<file path="config.mk">
export PLATFORM = asap7
export DESIGN_NAME = elink_trig_frame_sync_flat
export DESIGN_NICKNAME = d
export VERILOG_FILES = /design/src/rtl/elink_trig_frame_sync_if.sv /design/src/rtl/elink_trig_frame_sync.sv /design/src/flat_wrapper.sv
export SDC_FILE = /design/constraint.sdc
export NUM_CORES = 1
export LEC_CHECK = 0
export BUFFER_PORTS_ARGS = -buffer_cell BUFx2_ASAP7_75t_R
export CAP_MARGIN = 10
export CELL_PAD_IN_SITES_DETAIL_PLACEMENT = 1
export CELL_PAD_IN_SITES_GLOBAL_PLACEMENT = 2
export CORE_ASPECT_RATIO = 1.2
export CORE_MARGIN = 3
export CORE_UTILIZATION = 35
export CORNER = TC
export DETAILED_ROUTE_END_ITERATION = 10
export GPL_TIMING_DRIVEN = 0
export HOLD_SLACK_MARGIN = 5.0
export PLACE_DENSITY = 0.84
export SKIP_CTS_REPAIR_TIMING = 1
export SLEW_MARGIN = 10
export SYNTH_ARGS = -nofsm -noshare
export SYNTH_HDL_FRONTEND = slang
export SYNTH_SLANG_ARGS = --single-unit
</file>
<file path="constraint.sdc">
# times in ps, capacitances in fF
create_clock -name clk -period 330 [get_ports clk]
set_clock_uncertainty 10 [all_clocks]
set_input_delay 16.5 -clock clk [delete_from_list [all_inputs] [get_ports clk]]
set_output_delay 16.5 -clock clk [all_outputs]
set_load 2 [all_outputs]
</file>
<file path="src/rtl/elink_trig_frame_sync_if.sv">
// Voted trigger word stream in, aligned payload and link status out.
interface elink_trig_frame_sync_if #(
   parameter int SEU_CNT_W = 16
);
   logic [11:0]          voted_in;
   logic                 in_valid;
   logic                 seu_clear;
   logic [9:0]           trig_data;
   logic                 trig_valid;
   logic                 trig_sof;
   logic                 locked;
   logic                 align_err;
   logic [SEU_CNT_W-1:0] seu_count;

   modport master (
      output voted_in, in_valid, seu_clear,
      input  trig_data, trig_valid, trig_sof, locked, align_err, seu_count
   );

   modport slave (
      input  voted_in, in_valid, seu_clear,
      output trig_data, trig_valid, trig_sof, locked, align_err, seu_count
   );
endinterface

</file>
<file path="src/rtl/elink_trig_frame_sync.sv">
// Frame aligner for the voted elink trigger stream: hunts for the sync header,
// verifies it, tracks lock with a flywheel and emits payload words.
module elink_trig_frame_sync #(
   parameter logic [9:0] SYNC_WORD  = 10'h3C5,
   parameter int         FRAME_LEN  = 4,
   parameter int         LOCK_CNT   = 3,
   parameter int         UNLOCK_CNT = 2,
   parameter int         SEU_CNT_W  = 16
) (
   input logic                    clk,
   input logic                    rst,
   elink_trig_frame_sync_if.slave lnk
);

   localparam int DATA_W = 10;

   typedef enum logic [1:0] {
      HUNT   = 2'd0,
      VERIFY = 2'd1,
      LOCKED = 2'd2
   } state_t;

   function automatic logic [SEU_CNT_W-1:0] sat_inc(input logic [SEU_CNT_W-1:0] v);
      return (&v) ? v : v + 1'b1;
   endfunction

   logic [DATA_W-1:0]    data_p0;
   logic                 vld_p0;

   state_t               state_p1, state_nxt;
   logic [3:0]           slot_p1, slot_nxt, slot_wrap;
   logic [2:0]           good_p1, good_nxt, good_inc;
   logic [2:0]           bad_p1, bad_nxt, bad_inc;
   logic                 hdr_ok;

   logic                 emit_nxt, sof_nxt, err_nxt;
   logic [DATA_W-1:0]    trig_data_p1;
   logic                 trig_valid_p1, trig_sof_p1, align_err_p1, locked_p1;
   logic [SEU_CNT_W-1:0] seu_cnt;

   // The reserved voter bit is deliberately not consumed.
   logic                 unused_rsvd;
   assign unused_rsvd = lnk.voted_in[11];

   // ---- stage p0: input register
   always_ff @(posedge clk) begin
      if (rst) begin
         data_p0 <= '0;
         vld_p0  <= 1'b0;
      end else begin
         data_p0 <= lnk.voted_in[DATA_W-1:0];
         vld_p0  <= lnk.in_valid;
      end
   end

   // ---- stage p1: alignment state machine and output registers
   assign hdr_ok    = (data_p0 == SYNC_WORD);
   assign slot_wrap = (slot_p1 == 4'(FRAME_LEN)) ? 4'd0 : slot_p1 + 4'd1;
   assign good_inc  = good_p1 + 3'd1;
   assign bad_inc   = bad_p1 + 3'd1;

   always_comb begin
      state_nxt = state_p1;
      slot_nxt  = slot_p1;
      good_nxt  = good_p1;
      bad_nxt   = bad_p1;
      emit_nxt  = 1'b0;
      sof_nxt   = 1'b0;
      err_nxt   = 1'b0;

      if (vld_p0) begin
         case (state_p1)
            HUNT: begin
               if (hdr_ok) begin
                  slot_nxt = 4'd1;
                  bad_nxt  = 3'd0;
                  if (LOCK_CNT == 1) begin
                     state_nxt = LOCKED;
                     good_nxt  = 3'd0;
                  end else begin
                     state_nxt = VERIFY;
                     good_nxt  = 3'd1;
                  end
               end
            end

            VERIFY: begin
               slot_nxt = slot_wrap;
               if (slot_p1 == 4'd0) begin
                  if (!hdr_ok) begin
                     // Back to hunting; the bad word is not re-examined as a header.
                     state_nxt = HUNT;
                     good_nxt  = 3'd0;
                     slot_nxt  = 4'd0;
                  end else if (good_inc == 3'(LOCK_CNT)) begin
                     state_nxt = LOCKED;
                     good_nxt  = 3'd0;
                     bad_nxt   = 3'd0;
                  end else begin
                     good_nxt = good_inc;
                  end
               end
            end

            LOCKED: begin
               slot_nxt = slot_wrap;
               if (slot_p1 == 4'd0) begin
                  if (hdr_ok) begin
                     bad_nxt = 3'd0;
                  end else begin
                     err_nxt = 1'b1;
                     if (bad_inc == 3'(UNLOCK_CNT)) begin
                        state_nxt = HUNT;
                        bad_nxt   = 3'd0;
                        slot_nxt  = 4'd0;
                     end else begin
                        bad_nxt = bad_inc;
                     end
                  end
               end else begin
                  emit_nxt = 1'b1;
                  sof_nxt  = (slot_p1 == 4'd1);
               end
            end

            default: begin
               state_nxt = HUNT;
               slot_nxt  = 4'd0;
               good_nxt  = 3'd0;
               bad_nxt   = 3'd0;
            end
         endcase
      end
   end

   always_ff @(posedge clk) begin
      if (rst) begin
         state_p1      <= HUNT;
         slot_p1       <= 4'd0;
         good_p1       <= 3'd0;
         bad_p1        <= 3'd0;
         trig_data_p1  <= '0;
         trig_valid_p1 <= 1'b0;
         trig_sof_p1   <= 1'b0;
         align_err_p1  <= 1'b0;
         locked_p1     <= 1'b0;
      end else begin
         state_p1      <= state_nxt;
         slot_p1       <= slot_nxt;
         good_p1       <= good_nxt;
         bad_p1        <= bad_nxt;
         trig_data_p1  <= emit_nxt ? data_p0 : '0;
         trig_valid_p1 <= emit_nxt;
         trig_sof_p1   <= sof_nxt;
         align_err_p1  <= err_nxt;
         locked_p1     <= (state_nxt == LOCKED);
      end
   end

   // SEU tally works on the raw input so a clear and a flagged word in the
   // same cycle resolve against each other directly.
   always_ff @(posedge clk) begin
      if (rst || lnk.seu_clear) begin
         seu_cnt <= '0;
      end else if (lnk.in_valid && lnk.voted_in[10]) begin
         seu_cnt <= sat_inc(seu_cnt);
      end
   end

   assign lnk.trig_data  = trig_data_p1;
   assign lnk.trig_valid = trig_valid_p1;
   assign lnk.trig_sof   = trig_sof_p1;
   assign lnk.align_err  = align_err_p1;
   assign lnk.locked     = locked_p1;
   assign lnk.seu_count  = seu_cnt;

endmodule

</file>
<file path="src/flat_wrapper.sv">
// flat-port wrapper written by rule: the top's interface ports become plain ports
module elink_trig_frame_sync_flat 
#(
   parameter logic [9:0] SYNC_WORD  = 10'h3C5,
   parameter int         FRAME_LEN  = 4,
   parameter int         LOCK_CNT   = 3,
   parameter int         UNLOCK_CNT = 2,
   parameter int         SEU_CNT_W  = 16
)
  (clk, rst, lnk_voted_in, lnk_in_valid, lnk_seu_clear, lnk_trig_data, lnk_trig_valid, lnk_trig_sof, lnk_locked, lnk_align_err, lnk_seu_count);
  elink_trig_frame_sync_if #(.SEU_CNT_W(SEU_CNT_W)) lnk_i ();
  input logic clk;
  input logic rst;
  input wire logic [$bits(lnk_i.voted_in)-1:0] lnk_voted_in;
  input wire logic [$bits(lnk_i.in_valid)-1:0] lnk_in_valid;
  input wire logic [$bits(lnk_i.seu_clear)-1:0] lnk_seu_clear;
  output wire logic [$bits(lnk_i.trig_data)-1:0] lnk_trig_data;
  output wire logic [$bits(lnk_i.trig_valid)-1:0] lnk_trig_valid;
  output wire logic [$bits(lnk_i.trig_sof)-1:0] lnk_trig_sof;
  output wire logic [$bits(lnk_i.locked)-1:0] lnk_locked;
  output wire logic [$bits(lnk_i.align_err)-1:0] lnk_align_err;
  output wire logic [$bits(lnk_i.seu_count)-1:0] lnk_seu_count;
  assign lnk_i.voted_in = lnk_voted_in;
  assign lnk_i.in_valid = lnk_in_valid;
  assign lnk_i.seu_clear = lnk_seu_clear;
  assign lnk_trig_data = lnk_i.trig_data;
  assign lnk_trig_valid = lnk_i.trig_valid;
  assign lnk_trig_sof = lnk_i.trig_sof;
  assign lnk_locked = lnk_i.locked;
  assign lnk_align_err = lnk_i.align_err;
  assign lnk_seu_count = lnk_i.seu_count;
  elink_trig_frame_sync #(.SYNC_WORD(SYNC_WORD), .FRAME_LEN(FRAME_LEN), .LOCK_CNT(LOCK_CNT), .UNLOCK_CNT(UNLOCK_CNT), .SEU_CNT_W(SEU_CNT_W)) u_core (.clk(clk), .rst(rst), .lnk(lnk_i));
endmodule
</file>
<file path="asap7_excerpts/config.mk">
# Some lines of asap7/config.mk
# A value set with ?= is a default, which the design's own settings replace.
export DONT_USE_CELLS          = *x1p*_ASAP7* *xp*_ASAP7*
export DONT_USE_CELLS          += SDF* ICG*
export IO_PLACER_H             ?= M4
export IO_PLACER_V             ?= M5
export MIN_ROUTING_LAYER       ?= M2
export MIN_CLK_ROUTING_LAYER   ?= M4
export MAX_ROUTING_LAYER       ?= M7
</file>
<file path="asap7_excerpts/tech.lef">
# Some lines of asap7/lef/asap7_tech_1x_201209.lef
LAYER M1
  TYPE ROUTING ;
  DIRECTION VERTICAL ;
  PITCH 0.036 ;
  WIDTH 0.018 ;
END M1
LAYER M2
  TYPE ROUTING ;
  DIRECTION HORIZONTAL ;
  WIDTH 0.018 ;
  PITCH 0.045 0.036 ;
END M2
LAYER M3
  TYPE ROUTING ;
  DIRECTION VERTICAL ;
  PITCH 0.036 ;
  WIDTH 0.018 ;
END M3
LAYER M4
  TYPE ROUTING ;
  DIRECTION HORIZONTAL ;
  PITCH 0.048 ;
  WIDTH 0.024 ;
END M4
LAYER M5
  TYPE ROUTING ;
  DIRECTION VERTICAL ;
  PITCH 0.048 ;
  WIDTH 0.024 ;
END M5
LAYER M6
  TYPE ROUTING ;
  DIRECTION HORIZONTAL ;
  PITCH 0.064 ;
  WIDTH 0.032 ;
END M6
LAYER M7
  TYPE ROUTING ;
  DIRECTION VERTICAL ;
  PITCH 0.064 ;
  WIDTH 0.032 ;
  TYPE ROUTING ;
  DIRECTION VERTICAL ;
END M7
# Some lines of asap7/lef/asap7sc7p5t_28_R_1x_220121a.lef
SITE asap7sc7p5t
  CLASS CORE ;
  SIZE 0.054 BY 0.270 ;
END asap7sc7p5t
</file>
<file path="asap7_excerpts/setRC.tcl">
# Some lines of asap7/setRC.tcl
# Resistance in kohm and capacitance in fF, per um of wire. Final timing uses extracted values instead.
set_layer_rc -layer M2 -resistance 4.62311E-02 -capacitance 1.84542E-01
set_layer_rc -layer M3 -resistance 3.63251E-02 -capacitance 1.53955E-01
set_layer_rc -layer M4 -resistance 2.03083E-02 -capacitance 1.89434E-01
set_layer_rc -layer M5 -resistance 1.93005E-02 -capacitance 1.71593E-01
set_layer_rc -layer M6 -resistance 1.18619E-02 -capacitance 1.76146E-01
set_layer_rc -layer M7 -resistance 1.25311E-02 -capacitance 1.47030E-01
set_wire_rc -signal -resistance 3.23151E-02 -capacitance 1.73323E-01
set_wire_rc -clock -resistance 5.13971E-02 -capacitance 1.44549E-01
</file>
<file path="asap7_excerpts/cells.lib">
/* Parts of the Liberty data used for synthesis and timing (excerpt, values as in the source). It
   holds, for a selection of cell families, the type with the most instances after synthesis of run
   1. It also covers part of the worst setup path after layout of run 1. Delay tables are given for
   some arcs of that path. Where several tables fit an arc's edges, the slowest sets its delay;
   tables that set no delay on this path are left out. The other tables are samples, cut to their
   first index points. Units and nominal conditions, the same in each file, are given once. Other
   cells, attributes and tables are omitted. */
/* asap7/lib/NLDM/asap7sc7p5t_INVBUF_RVT_TT_nldm_220122.lib.gz */
library (asap7sc7p5t_INVBUF_RVT_TT_nldm_211120) {
  delay_model : table_lookup;
  capacitive_load_unit (1,ff);
  leakage_power_unit : "1pW";
  time_unit : "1ps";
  voltage_unit : "1V";
  nom_temperature : 25;
  nom_voltage : 0.7;
  operating_conditions (PVT_0P7V_25C) {
    process : 1;
    temperature : 25;
    voltage : 0.7;
  }
  power_lut_template (power_template_7x7_x1) {
    variable_1 : input_transition_time;
    variable_2 : total_output_net_capacitance;
  }
  cell (INVx1_ASAP7_75t_R) {
    area : 0.04374;
    leakage_power () {
      value : 51.1588;
    }
    pin (Y) {
      direction : output;
      function : "!A";
      internal_power () {
        related_pin : "A";
        rise_power (power_template_7x7_x1) {
          index_1 ("5, 10, 20");
          index_2 ("0.72, 1.44");
          values ( \
            "0.121576, 0.124757", \
            "0.116237, 0.119238", \
            "0.114365, 0.116262" \
          );
        }
      }
    }
    pin (A) {
      direction : input;
      capacitance : 0.619928;
    }
  }
}
/* asap7/lib/NLDM/asap7sc7p5t_OA_RVT_TT_nldm_211120.lib.gz */
library (asap7sc7p5t_OA_RVT_TT_nldm_211120) {
  lu_table_template (delay_template_7x7_x1) {
    variable_1 : input_net_transition;
    variable_2 : total_output_net_capacitance;
  }
  cell (OA211x2_ASAP7_75t_R) {
    area : 0.11664;
    pin (Y) {
      direction : output;
      function : "(A1 * B * C) + (A2 * B * C)";
      timing () {
        related_pin : "B";
        timing_sense : positive_unate;
        timing_type : combinational;
        when : "(A1 * A2 * C)";
        cell_fall (delay_template_7x7_x1) {
          index_1 ("5, 10, 20, 40, 80, 160, 320");
          index_2 ("1.44, 2.88, 5.76, 11.52, 23.04, 46.08, 92.16");
          values ( \
            "35.09, 39.0991, 45.5272, 56.2338, 75.6081, 113.393, 188.486", \
            "36.8354, 40.8781, 47.2683, 57.9714, 77.4708, 115.231, 190.341", \
            "40.1358, 44.159, 50.5925, 61.3056, 80.8182, 118.601, 193.693", \
            "47.7278, 51.6978, 58.1822, 68.9126, 88.4301, 126.244, 201.343", \
            "61.6576, 65.7377, 72.195, 82.9658, 102.491, 140.269, 215.308", \
            "82.877, 87.5061, 94.5731, 105.796, 125.486, 163.275, 238.28", \
            "113.474, 118.779, 126.622, 138.773, 158.961, 196.839, 271.905" \
          );
        }
      }
    }
    pin (A1) {
      direction : input;
      capacitance : 0.488092;
    }
    pin (A2) {
      direction : input;
      capacitance : 0.516908;
    }
    pin (B) {
      direction : input;
      capacitance : 0.393812;
    }
    pin (C) {
      direction : input;
      capacitance : 0.404454;
    }
  }
}
/* asap7/lib/NLDM/asap7sc7p5t_SEQ_RVT_TT_nldm_220123.lib */
library (asap7sc7p5t_SEQ_RVT_TT_nldm_220123) {
  power_lut_template (passive_power_template_7x1) {
    variable_1 : input_transition_time;
  }
  cell (DFFHQNx1_ASAP7_75t_R) {
    area : 0.2916;
    leakage_power () {
      value : 229.737;
    }
    pin (QN) {
      direction : output;
      function : "IQN";
    }
    pin (CLK) {
      direction : input;
      capacitance : 0.474736;
      internal_power () {
        when : "(!D * !QN)";
        fall_power (passive_power_template_7x1) {
          index_1 ("5, 10");
          values ( \
            "0.573837, 0.570405" \
          );
        }
      }
    }
    pin (D) {
      direction : input;
      capacitance : 0.558822;
    }
    ff (IQN,IQNN) {
      clocked_on : "CLK";
      next_state : "!D";
    }
  }
}
/* asap7/lib/NLDM/asap7sc7p5t_SIMPLE_RVT_TT_nldm_211120.lib.gz */
library (asap7sc7p5t_SIMPLE_RVT_TT_nldm_211120) {
  lu_table_template (delay_template_7x7_x1) {
    variable_1 : input_net_transition;
    variable_2 : total_output_net_capacitance;
  }
  cell (AND2x2_ASAP7_75t_R) {
    area : 0.08748;
    leakage_power () {
      value : 149.786;
    }
    pin (Y) {
      direction : output;
      function : "(A * B)";
    }
    pin (A) {
      direction : input;
      capacitance : 0.483326;
    }
    pin (B) {
      direction : input;
      capacitance : 0.526322;
    }
  }
  cell (AND4x1_ASAP7_75t_R) {
    area : 0.10206;
    pin (Y) {
      direction : output;
      function : "(A * B * C * D)";
      timing () {
        related_pin : "A";
        timing_sense : positive_unate;
        timing_type : combinational;
        cell_rise (delay_template_7x7_x1) {
          index_1 ("5, 10, 20, 40, 80, 160, 320");
          index_2 ("0.72, 1.44, 2.88, 5.76, 11.52, 23.04, 46.08");
          values ( \
            "26.4162, 30.5538, 37.5555, 49.8117, 72.9478, 118.481, 209.32", \
            "27.5484, 31.7214, 38.6715, 50.9295, 74.0567, 119.622, 210.427", \
            "30.1695, 34.3027, 41.2806, 53.5437, 76.6847, 122.23, 213.064", \
            "35.3455, 39.5415, 46.5247, 58.8428, 82.0134, 127.564, 218.403", \
            "42.5399, 46.7576, 53.8977, 66.5194, 89.9489, 135.52, 226.378", \
            "53.2209, 57.5079, 64.6794, 77.1649, 100.572, 146.763, 237.737", \
            "67.9885, 72.8673, 80.2046, 92.7084, 116.077, 162.231, 253.796" \
          );
        }
      }
    }
    pin (A) {
      direction : input;
      capacitance : 0.59462;
    }
    pin (B) {
      direction : input;
      capacitance : 0.552521;
    }
    pin (C) {
      direction : input;
      capacitance : 0.549304;
    }
    pin (D) {
      direction : input;
      capacitance : 0.567779;
    }
  }
  cell (NOR2x1_ASAP7_75t_R) {
    area : 0.08748;
    leakage_power () {
      value : 82.0628;
    }
    pin (Y) {
      direction : output;
      function : "(!A * !B)";
    }
    pin (A) {
      direction : input;
      capacitance : 1.00136;
    }
    pin (B) {
      direction : input;
      capacitance : 1.01718;
    }
  }
  cell (OR3x1_ASAP7_75t_R) {
    area : 0.08748;
    leakage_power () {
      value : 98.7865;
    }
    pin (Y) {
      direction : output;
      function : "(A) + (B) + (C)";
    }
    pin (A) {
      direction : input;
      capacitance : 0.591509;
    }
    pin (B) {
      direction : input;
      capacitance : 0.553062;
    }
    pin (C) {
      direction : input;
      capacitance : 0.553348;
    }
  }
}
</file>
### Word level (Yosys, flattened, before mapping)

Index checks and enable logic that the tools add are counted.

* $add $sub $neg: 4
* $mul: 0
* div/mod/pow operators: 0
* order comparisons: 0
* equality and inequality tests: 13
* shift-type cells: 0
* multiplexer cells: 34
* bitwise gates (word level): 5
* reduce and logical (&&, ||, !) cells: 12

Operator list (count)
* $mux W3: 11
* $mux W4: 7
* $pmux W3 S3: 2
* $add A16 B1 Y16 const B: 1
* $mux W2: 8
* $reduce_and A16 Y1: 1
* $pmux W4 S3: 1
* $eq A10 B10 Y1 const B: 1
* $ne A2 B1 Y1 const B: 5
* $reduce_or A4 Y1: 2
* $add A3 B1 Y3 const B: 2
* $eq A3 B2 Y1 const B: 2
* $pmux W2 S3: 1
* $reduce_and A6 Y1: 1
* $not A1 Y1: 5
* $add A4 B1 Y4 const B: 1
* $eq A2 B2 Y1 const B: 2
* $eq A4 B1 Y1 const B: 1
* $eq A4 B3 Y1 const B: 1
* $logic_not A4 Y1: 1
* $mux W1: 4
* $reduce_and A2 Y1: 2
* $reduce_and A4 Y1: 1
* $eq A2 B1 Y1 const B: 1
* other kinds (4): 4

* bits in registers: 53
* latch bits: 0
* RAM bits: 0
* bits in read-only memories: 0
* input bits: 16
* output and inout bits: 30
* logic and storage cells: 80
* memories kept: 0

### Longest topological paths before layout

Gate-level depths: netlist of run 1.

* word-level depth: 8
* gate-level depth with buffers: 6
* gate-level depth less buffers: 5

### Worst setup path before layout of run 1

No wires, ideal clock.

* path kind: reg-to-reg
* start point: register u_core.seu_cnt[0] (netlist: u_core.lnk.seu_count[0])
* end point: register u_core.seu_cnt[10] (netlist: u_core.lnk.seu_count[10])
* library setup time: 20.3 ps
* data arrival time: 268.1 ps
* required time: 299.7 ps
* slack: 31.7 ps
* stages on the path, launching flop included: 7
* path buffers: 1
* period minus slack after synthesis: 298.3 ps
* cells stage by stage: DFFHQNx1 -> BUFx6f -> OR5x2 -> OR4x2 -> NAND2x2 -> OR3x2 -> AND3x2

* cells in the longest elaborated chain, start to end: 3
* elaborated cells between the ends (all ways): 4
* those cells by class: add/sub: 1; bitwise: 1; reduce/logical: 2

RTL lines
* start, declared: RTL line elink_trig_frame_sync.sv:39 `logic [SEU_CNT_W-1:0] seu_cnt;`
* start signal, assigned: RTL line elink_trig_frame_sync.sv:166 `seu_cnt <= sat_inc(seu_cnt);`
* branches (longest 3 deep; another with $add A16 B1 Y16)

Parallel ways; which one is timed is not known.
A chain may end at the register's enable or synchronous reset.

### Final worst setup path of run 1

* start point: register u_core.slot_p1[0]
* end point: register u_core.bad_p1[1]

* cells in the longest elaborated chain, start to end: 3
* elaborated cells between the ends (all ways): 4
* those cells by class: eq/ne: 2; reduce/logical: 2

RTL lines
* start, declared: RTL line elink_trig_frame_sync.sv:31 `logic [3:0] slot_p1, slot_nxt, slot_wrap;`
* start signal, assigned: RTL line elink_trig_frame_sync.sv:149 `slot_p1 <= slot_nxt;`
* $logic_not A4 Y1 (*): RTL line elink_trig_frame_sync.sv:89, elink_trig_frame_sync.sv:107
* $ne A2 B1 Y1 (no line)
* $reduce_and A6 Y1 (no line) (*)
* end signal, assigned: RTL line elink_trig_frame_sync.sv:151 `bad_p1 <= bad_nxt;`
* end, declared: RTL line elink_trig_frame_sync.sv:33 `logic [2:0] bad_p1, bad_nxt, bad_inc;`

Mark *: on every way between the ends. The rest lies on a longest branch, timed or not.

### Use of the excerpt's cells after synthesis of run 1

Cells by type
* INVx1: count 57, area 2.493 µm²
* DFFHQNx1: count 53, area 15.455 µm²
* AND2x2: count 25, area 2.187 µm²
* NOR2x1: count 16, area 1.400 µm²
* OR3x1: count 14, area 1.225 µm²
* AND4x1: count 10, area 1.021 µm²
* OA211x2: count 5, area 0.583 µm²
* other types (27): count 115, area 13.107 µm²
* total: count 295, area 37.471 µm²

### Slew, load and delay along the final worst setup path of run 1

Loads are pin plus wire capacitance. Wire resistance can move a delay away from a plain table lookup.

* path kind: reg-to-reg
* launch clock arrival: 59.5 ps

Arcs
* DFFHQNx1: timing arc CLK->QN, edges rise->rise, wire delay to the input 0.0 ps, input transition 30.9 ps, load capacitance 0.67 fF, arc delay 54.5 ps
* BUFx3: timing arc A->Y, edges rise->rise, wire delay to the input 0.0 ps, input transition 17.0 ps, load capacitance 8.27 fF, arc delay 29.0 ps
* AND4x1: timing arc A->Y, edges rise->rise, wire delay to the input 1.1 ps, input transition 29.7 ps, load capacitance 6.07 fF, arc delay 56.9 ps
* INVx1: timing arc A->Y, edges rise->fall, wire delay to the input 0.8 ps, input transition 62.4 ps, load capacitance 5.70 fF, arc delay 41.2 ps
* AND3x1: timing arc C->Y, edges fall->fall, wire delay to the input 0.4 ps, input transition 51.7 ps, load capacitance 1.24 fF, arc delay 30.2 ps
* OR5x1: timing arc C->Y, edges fall->fall, wire delay to the input 0.1 ps, input transition 12.8 ps, load capacitance 1.43 fF, arc delay 49.1 ps
* OA211x2: timing arc B->Y, edges fall->fall, wire delay to the input 0.2 ps, input transition 21.9 ps, load capacitance 0.83 fF, arc delay 39.1 ps

* data arrival time: 362.1 ps
* required time: 377.8 ps
* slack: 15.6 ps

==> out/results.txt, run 1 <==
Vias in the first global route: 2,609
Root Buffer: BUFx4
Drt first pass iters: 3
Max-Cap Viols: 0
Gr ovfl total: 0
RePlAce Congestion: 0.5664
Post-synthesis register bit count: 53
# placed instances: 420
Net switching power figure: 85.48 uW
Clock Sink Count: 53
Share of cells above drive strength 1: 41.25%
CP Capture Type: flip-flop
Slew Limit Headroom: 70.62%
Die H: 17.33 um
Syn Nets: 311
Ant diodes: 0
Ys Warns: 1
RSZ-0062 raised after global routing: false
Max IR drop VDD: 0.002295 V
CORE AREA: 104.0 sq um
Required @ worst endpoint: 378 ps
Total GRT Usage: 3.660%
Final Max Tran Viols: 0
CTS buffer count: 5
IO buf count: 43
Clk buf depth: 2
Post-DP HPWL: 643.6 um
ANT nets after route: 0
Seq/Total Area, Yosys: 41.25%
Clk pwr share: 36.6%
Crit Path Class: reg -> reg
Syn Area/Cell: 0.1270 sq um
Num rows: 41
Most frequent cells in the layout: 88 x BUFx2, 57 x INVx1, 53 x DFFHQNx1
Netlist cell types: 34
Clock Pin Slew Worst Setup and Hold Paths: 31 ps
Vias per inst: 5.981
Seq pwr share: 53.9%
Final Power: 359.2 uW
Most common cell after layout, fill and taps aside: BUFx2
H-tree depth: 2
Post-layout minimum cycle time: 314.4 ps
Final hold vios: 0
Synthesized area: 37.47 sq um
P_int: 273.7 uW
Ys flop type: DFFHQNx1
Measured slew at the worst slew-check pin: 94.00 ps
Pwr dens: 7629 nW/um^2
Synth async-reset ratio: 0%
Worst min path class: in -> reg
CP arrival: 362 ps
Switching Share: 23.80%
CP startpoint kind: flip-flop
Max Clk Rate: 3181 MHz
Mapped Cells: 295
# IOs: 46
Die area: 267.7 sq um
Max FO, Critical Path: 10
First-pass GRT wire length: 1285 um
Post-layout net count: 398
Fin util: 45.26%
Combinational group share of total power: 9.5%
Fin cells: 465
Post-Route Setup TNS: 0 ps
Die W: 15.45 um
Largest net degree at the start of global routing: 18
Leakage: 0.04301 uW
DRC Markers: 0
Status: completed
Initial core utilization: 36.02%
Final period util: 95.26%
Wirelength per Cell: 1.826 um
CTS tree: done
Vias after detailed routing: 2,781
Worst-skew pair later-pin latency: 61 ps
Layout area overhead: 25.64%
Initial DRC Count: 99
Final WL: 849 um
Setup violations, final: 0
-- through the flow --
step	hold slack (ps)	area (sq um)	worst slack, ps
after global placement	29.34	43.00	17.98
after floorplan	12.55	37.47	31.66
final	5.541	47.08	15.63
after global routing	6.779	47.08	8.371
after CTS	-41.41	44.38	19.20
after detailed placement	29.42	43.00	16.97
-- path summary, 6_finish.rpt --
check	slack [ps]	cells past startpoint	start	end
hold / removal	6	4	rst	u_core.good_p1[1]$_SDFFE_PP0P_
hold reg to reg	47	1	u_core.data_p0[7]$_SDFF_PP0_	u_core.lnk.trig_data[7]$_SDFF_PP0_
setup / recovery	16	6	u_core.slot_p1[0]$_SDFFE_PP0P_	u_core.bad_p1[1]$_SDFFE_PP0P_
setup reg to reg	16	6	u_core.slot_p1[0]$_SDFFE_PP0P_	u_core.bad_p1[1]$_SDFFE_PP0P_
-- worst max-delay path, cell delays in order, from the launching register on --
cell and delay (ps):
DFFHQNx1 54, BUFx3 29, AND4x1 57, INVx1 41
AND3x1 30, OR5x1 49, OA211x2 39
-- kinds of logic after synthesis --
| kind of cell | Yosys count | synth area share (%) |
|---|---|---|
| AOI/OAI and AO/OA | 40 | 14.24 |
| xor gates and xnor gates | 10 | 4.280 |
| buffers and inverters | 69 | 9.300 |
| DFF | 53 | 41.25 |
| and+or+nand+nor | 123 | 30.93 |
-- synthesized netlist by cell type, types with 6 or more instances --
cell type	count	share of area (%)
INVx1	57	6.7
DFFHQNx1	53	41
AND2x2	25	5.8
AND3x1	17	4.0
NOR2x1	16	3.7
OR3x1	14	3.3
NAND2x1	12	2.8
AND4x1	10	2.7
XNOR2x2	10	4.3
OR4x1	9	2.5
AOI21x1	8	2.5
BUFx2	8	1.6
AND5x1	6	1.9
OA21x2	6	1.6
OAI21x1	6	1.9
-- registers in the layout, summed over array words and instances (netlist names) --
name / cells
u_core.bad_p1: 3
u_core.lnk.locked: 1
u_core.good_p1: 3
u_core.lnk.trig_sof: 1
u_core.slot_p1: 4
u_core.state_p1: 2
u_core.lnk.trig_data: 10
u_core.lnk.align_err: 1
u_core.data_p0: 10
u_core.lnk.trig_valid: 1
u_core.lnk.seu_count: 16
u_core.vld_p0: 1
-- layout make-up --
type / count / area, sq um
Buffer: 12 / 0.9914
Sequential cell: 53 / 15.45
Inverter: 57 / 2.493
Fill cell: 700 / 56.93
Multi-Input combinational cell: 173 / 18.53
Clock inverter: 1 / 0.3208
Clock buffer: 7 / 1.064
Tap cell: 82 / 2.391
Timing Repair Buffer: 80 / 5.832
-- per-layer routing --
metal | routed length (um) | share of wire, % | track usage [%] | vias to the layer above
M1 | - | - | - | 1164
M2 | 311 | 37 | 6.840 | 1488
M3 | 410 | 48 | 7.259 | 104
M4 | 92 | 11 | 2.430 | 25
M5 | 34 | 4.0 | 1.372 | 0
M6 | 0 | 0 | 0 | 0
M7 | 0 | 0 | 0 | -
-- power by group through the flow --
| stage | Clock [uW] | Sequential (uW) | Combinational [uW] |
|---|---|---|---|
| after detailed placement | 0 | 202 | 26.7 |
| after global placement | 0 | 202 | 26.6 |
| final | 131 | 194 | 34.2 |
| after global routing | 138 | 194 | 36.3 |
| after floorplan | 0 | 202 | 20.3 |
| after CTS | 133 | 194 | 26.8 |
Note: power is estimated with default switching activity, not from simulation.
==> run 2: changes to the inputs <==
--- a/config.mk
+++ b/config.mk
@@ -17,7 +17,6 @@
 export GPL_TIMING_DRIVEN = 0
 export HOLD_SLACK_MARGIN = 5.0
-export PLACE_DENSITY = 0.84
+export PLACE_DENSITY_LB_ADDON = 0.2
 export SKIP_CTS_REPAIR_TIMING = 1
-export SLEW_MARGIN = 10
 export SYNTH_ARGS = -nofsm -noshare
 export SYNTH_HDL_FRONTEND = slang
==> constraint.sdc (replaced) <==
# times in ps, capacitances in fF
create_clock -name clk -period 330 [get_ports clk]
set_clock_uncertainty 10 [all_clocks]
set_input_delay 99 -clock clk [delete_from_list [all_inputs] [get_ports clk]]
set_output_delay 99 -clock clk [all_outputs]
set_load 2 [all_outputs]
==> run 2 against run 1 <==
  * Register-to-register slack got worse by 3 ps
  * Flip-flop and latch count stayed put
  * Via count shrank 5.3%
  * Cell area is 6.5% lower
  * Non-clock buffer count decreased by 37
  * Worst setup slack worse by 2.9 ps
  * Sequential power hardly changed
  * Count of clock-buffer cells in the layout is 1 lower
  * Core utilization is 2.9 points lower
  * Wire length fell by 3.5%
  * Die area did not move
  * Hold slack improved by 38 ps
  * Critical path type unchanged
  * Largest power group unchanged
==> out/results.txt, run 2 (synthesis results as in run 1) <==
Status: completed
Drt first pass iters: 4
Max reg flops: 16
Worst R2R End: u_core.lnk.seu_count[10]$_SDFFE_PP0P_
Placed cell area: 43.00 sq um
Post-Route Setup TNS: 0 ps
Share of cells above drive strength 1: 34.78%
Num rows: 41
Clock Sink Count: 53
DRC Markers: 0
CORE AREA: 104.0 sq um
# IOs: 46
CTS buffer count: 5
# placed instances: 420
IO buf count: 43
Die area: 267.7 sq um
Setup violations, final: 0
RSZ-0062 raised after global routing: false
Crit Path Class: reg -> reg
Slowest stage cell, crit path: DFFHQNx1
Worst-skew pair later-pin latency: 59 ps
Vias in the first global route: 2,641
Required @ worst endpoint: 369 ps
CTS tree: done
CP startpoint kind: flip-flop
Max Clk Rate: 3152 MHz
ANT nets after route: 0
Die H: 17.33 um
Most frequent cells in the layout: 57 x INVx1, 53 x DFFHQNx1, 51 x BUFx2
Most common cell after layout, fill and taps aside: INVx1
Largest net degree at the start of global routing: 17
Crit-path max cell delay: 71 ps
First-pass GRT wire length: 1303 um
Final hold vios: 0
Hold endpoint: u_core.data_p0[8]$_SDFF_PP0_
Max FO, Critical Path: 8
Fin cells: 427
Max-Cap Viols: 0
Final period util: 96.15%
Leakage: 0.03977 uW
Wirelength per Cell: 1.918 um
Pwr dens: 7355 nW/um^2
Vias per inst: 6.169
Worst min path class: in -> reg
Slew Limit Headroom: 69.10%
Worst-path cell chain: OR5x2 -> OR4x2 -> NAND2x2 -> OR3x2 -> AND3x2
Post-layout minimum cycle time: 317.3 ps
Ant diodes: 0
Buf/Inv on CP: 0
Worst R2R Path Depth: 5
Total GRT Usage: 3.760%
Gr ovfl total: 0
Initial core utilization: 36.02%
Final WL: 819 um
Max IR drop VDD: 0.002220 V
R2R setup slack: 13 ps
Hold Startpoint: lnk_voted_in[8]
H-tree depth: 2
Layout area overhead: 17.51%
Root Buffer: BUFx4
Die W: 15.45 um
Hold path cells: 2
CP Capture Type: flip-flop
Cell area after layout: 44.03 sq um
Clk buf depth: 2
Post-DP HPWL: 665.9 um
Measured slew at the worst slew-check pin: 98.87 ps
CP arrival: 356 ps
Post-layout net count: 361
Vias after detailed routing: 2,634
Critical R2R Launch: u_core.lnk.seu_count[1]$_SDFFE_PP0P_
Final Max Tran Viols: 0
Clock Pin Slew Worst Setup and Hold Paths: 30 ps
Initial DRC Count: 57
Family with the most delay on the worst path: simple AND/OR/NAND/NOR gates
RePlAce Congestion: 0.5490
==> run 2: cell type report <==
| type | instances | area [sq um] |
|---|---|---|
| repair buffers | 43 | 3.135 |
| clock buffers | 6 | 0.7144 |
| multi-input cells | 173 | 18.53 |
| fillers | 669 | 59.98 |
| flip-flops and latches | 53 | 15.45 |
| plain buffers | 12 | 0.9914 |
| well taps | 82 | 2.391 |
| clock inverters | 1 | 0.3208 |
| inverters | 57 | 2.493 |
==> run 2: how the worst max path moves through the flow <==
stage | cells after the start | startpoint | endpoint
2_1_floorplan | 6 | u_core.lnk.seu_count[0]$_SDFFE_PP0P_ | u_core.lnk.seu_count[10]$_SDFFE_PP0P_
3_3_place_gp | 6 | u_core.lnk.seu_count[0]$_SDFFE_PP0P_ | u_core.lnk.seu_count[10]$_SDFFE_PP0P_
3_5_place_dp | 6 | u_core.lnk.seu_count[0]$_SDFFE_PP0P_ | u_core.lnk.seu_count[10]$_SDFFE_PP0P_
4_1_cts | 6 | u_core.lnk.seu_count[0]$_SDFFE_PP0P_ | u_core.lnk.seu_count[10]$_SDFFE_PP0P_
5_1_grt | 5 | u_core.lnk.seu_count[1]$_SDFFE_PP0P_ | u_core.lnk.seu_count[10]$_SDFFE_PP0P_
6_report | 5 | u_core.lnk.seu_count[1]$_SDFFE_PP0P_ | u_core.lnk.seu_count[10]$_SDFFE_PP0P_
==> run 2: where the power goes <==
part	internal (uW)	switching (uW)
Sequential	191	2.13
Combinational	11.2	15.5
Clock	42.7	60.9
Total	245	78.5
==> run 2: through the flow <==
step	power, uW	worst slack [ps]	hold slack, ps	util (%)
final	323.9	12.71	43.38	42.33
after global routing	333.3	3.506	38.93	42.33
after CTS	327.8	13.51	41.52	42.33
after detailed placement	228.9	12.88	47.43	41.34
after global placement	228.7	13.77	47.58	41.34
after floorplan	222.0	31.66	44.17	-
==> run 2: worst register-to-register path: cells and delay by family, from the launching register on <==
kind / cells / stage delay [ps]
DFF: 1 / 71
and+or+nand+nor: 5 / 226
==> run 2: metal layers <==
| layer | GRT usage [%] | wire, um | vias to the layer above |
|---|---|---|---|
| M7 | 0 | 0 | - |
| M6 | 0 | 0 | 0 |
| M5 | 1.977 | 57 | 0 |
| M4 | 2.142 | 74 | 47 |
| M3 | 7.887 | 414 | 93 |
| M2 | 6.358 | 273 | 1405 |
| M1 | - | - | 1089 |
==> run 3: changes to the inputs <==
Settings changed: CTS_BUF_LIST set to BUFx16f_ASAP7_75t_R.
==> run 3 against run 2 <==
  * Count of clock-buffer cells in the layout down 1
  * Global-route usage about the same
  * Critical path type unchanged
  * Largest power group unchanged
  * Highest routed layer unchanged
  * Largest cell class unchanged
  * Non-clock buffer count unchanged
  * Hold slack better by 4.0 ps
  * Maximum frequency up 0.76%
  * Via count up 0.19%
==> out/results.txt, run 3 (synthesis results as in run 1) <==
Status: completed
Share of cells above drive strength 1: 34.78%
Gr ovfl total: 0
Max FO, Critical Path: 8
Num rows: 41
Setup WS post-layout: 15.10 ps
Max-Cap Viols: 0
Max reg flops: 16
Vias per inst: 6.180
Post-DP HPWL: 665.9 um
Most frequent cells in the layout: 57 x INVx1, 53 x DFFHQNx1, 51 x BUFx2
Max Clk Rate: 3176 MHz
Final WL: 821 um
Post-layout minimum cycle time: 314.9 ps
CP Capture Type: flip-flop
Root Buffer: BUFx16f
Final period util: 95.42%
Worst-skew pair later-pin latency: 42 ps
Pre-CTS setup slack: 12.88 ps
ANT nets after route: 0
Total GRT Usage: 3.775%
Final Max Tran Viols: 0
CTS tree: done
Die W: 15.45 um
RSZ-0062 raised after global routing: false
CP startpoint kind: flip-flop
CTS buffer count: 5
Clock Pin Slew Worst Setup and Hold Paths: 14 ps
CP arrival: 335 ps
Most common cell after layout, fill and taps aside: INVx1
Die area: 267.7 sq um
Crit Path Class: reg -> reg
Ant diodes: 0
Setup violations, final: 0
Die H: 17.33 um
Vias in the first global route: 2,636
Pwr dens: 8967 nW/um^2
Post-Route Setup TNS: 0 ps
Slew Limit Headroom: 68.54%
Required @ worst endpoint: 350 ps
Clock Sink Count: 53
Post-layout net count: 361
Vias after detailed routing: 2,639
Initial DRC Count: 61
RePlAce Congestion: 0.5490
DRC Markers: 0
WHS: 47.39 ps
CORE AREA: 104.0 sq um
Worst min path class: reg -> reg
IO buf count: 43
H-tree depth: 2
Leakage: 0.04147 uW
First-pass GRT wire length: 1309 um
Clk buf depth: 2
Max IR drop VDD: 0.003272 V
Initial core utilization: 36.02%
# IOs: 46
Drt first pass iters: 2
Final hold vios: 0
Wirelength per Cell: 1.923 um
Layout area overhead: 20.04%
Largest net degree at the start of global routing: 17
Measured slew at the worst slew-check pin: 100.7 ps
Fillers: 665
==> run 3: cell types whose count changed in the layout (fill, tap and decap cells not counted), sizes merged <==
cell,delta
BUF,-1
INV,+1
==> run 3: report_power, final <==
group / switching, uW / internal (uW) / total, uW
Clock: 72.1 / 108 / 180
Sequential: 2.13 / 195 / 197
Combinational: 15.4 / 11.2 / 26.6
Total: 89.7 / 314 / 403
==> run 3: path summary, 6_finish.rpt <==
path                                               from                               endpoint  slack (ps)  cells past startpoint
setup / recovery   u_core.lnk.seu_count[1]$_SDFFE_PP0P_  u_core.lnk.seu_count[10]$_SDFFE_PP0P_          15                      5
hold reg to reg   u_core.lnk.seu_count[11]$_SDFFE_PP0P_  u_core.lnk.seu_count[11]$_SDFFE_PP0P_          47                      1
setup reg to reg   u_core.lnk.seu_count[1]$_SDFFE_PP0P_  u_core.lnk.seu_count[10]$_SDFFE_PP0P_          15                      5
hold / removal    u_core.lnk.seu_count[11]$_SDFFE_PP0P_  u_core.lnk.seu_count[11]$_SDFFE_PP0P_          47                      1
==> run 3: final cells by class <==
cell class | count | area, sq um | share of cell area [%]
Multi-Input combinational cell | 173 | 18.53 | 41.20
Sequential cell | 53 | 15.45 | 34.36
Timing Repair Buffer | 43 | 3.135 | 6.969
Inverter | 57 | 2.493 | 5.543
Tap cell | 82 | 2.391 | 5.316
Clock buffer | 5 | 1.604 | 3.566
Buffer | 12 | 0.9914 | 2.204
Clock inverter | 2 | 0.3791 | 0.8428
==> run 3: metal layers <==
metal	vias up	global-route usage, %	wire [um]
M1	1089	-	-
M2	1413	6.345	269
M3	91	7.964	419
M4	46	2.272	76
M5	0	1.844	55
M6	0	0	0
M7	-	0	0
==> run 3: per-stage QoR <==
| step | std cells | total power (uW) | utilization [%] | instance area [sq um] |
|---|---|---|---|---|
| after floorplan | 295 | 222.0 | - | 37.47 |
| after global placement | 420 | 228.7 | 41.34 | 43.00 |
| after detailed placement | 420 | 228.9 | 41.34 | 43.00 |
| after CTS | 427 | 406.9 | 43.24 | 44.98 |
| after global routing | 427 | 413.6 | 43.24 | 44.98 |
| final | 427 | 403.3 | 43.24 | 44.98 |
==> run 3: worst max-delay path, cell delays in order, from the launching register on <==
cell and delay [ps]:
DFFHQNx1 67, OR5x2 71, OR4x2 62, NAND2x2 34, OR3x2 28, AND3x2 28
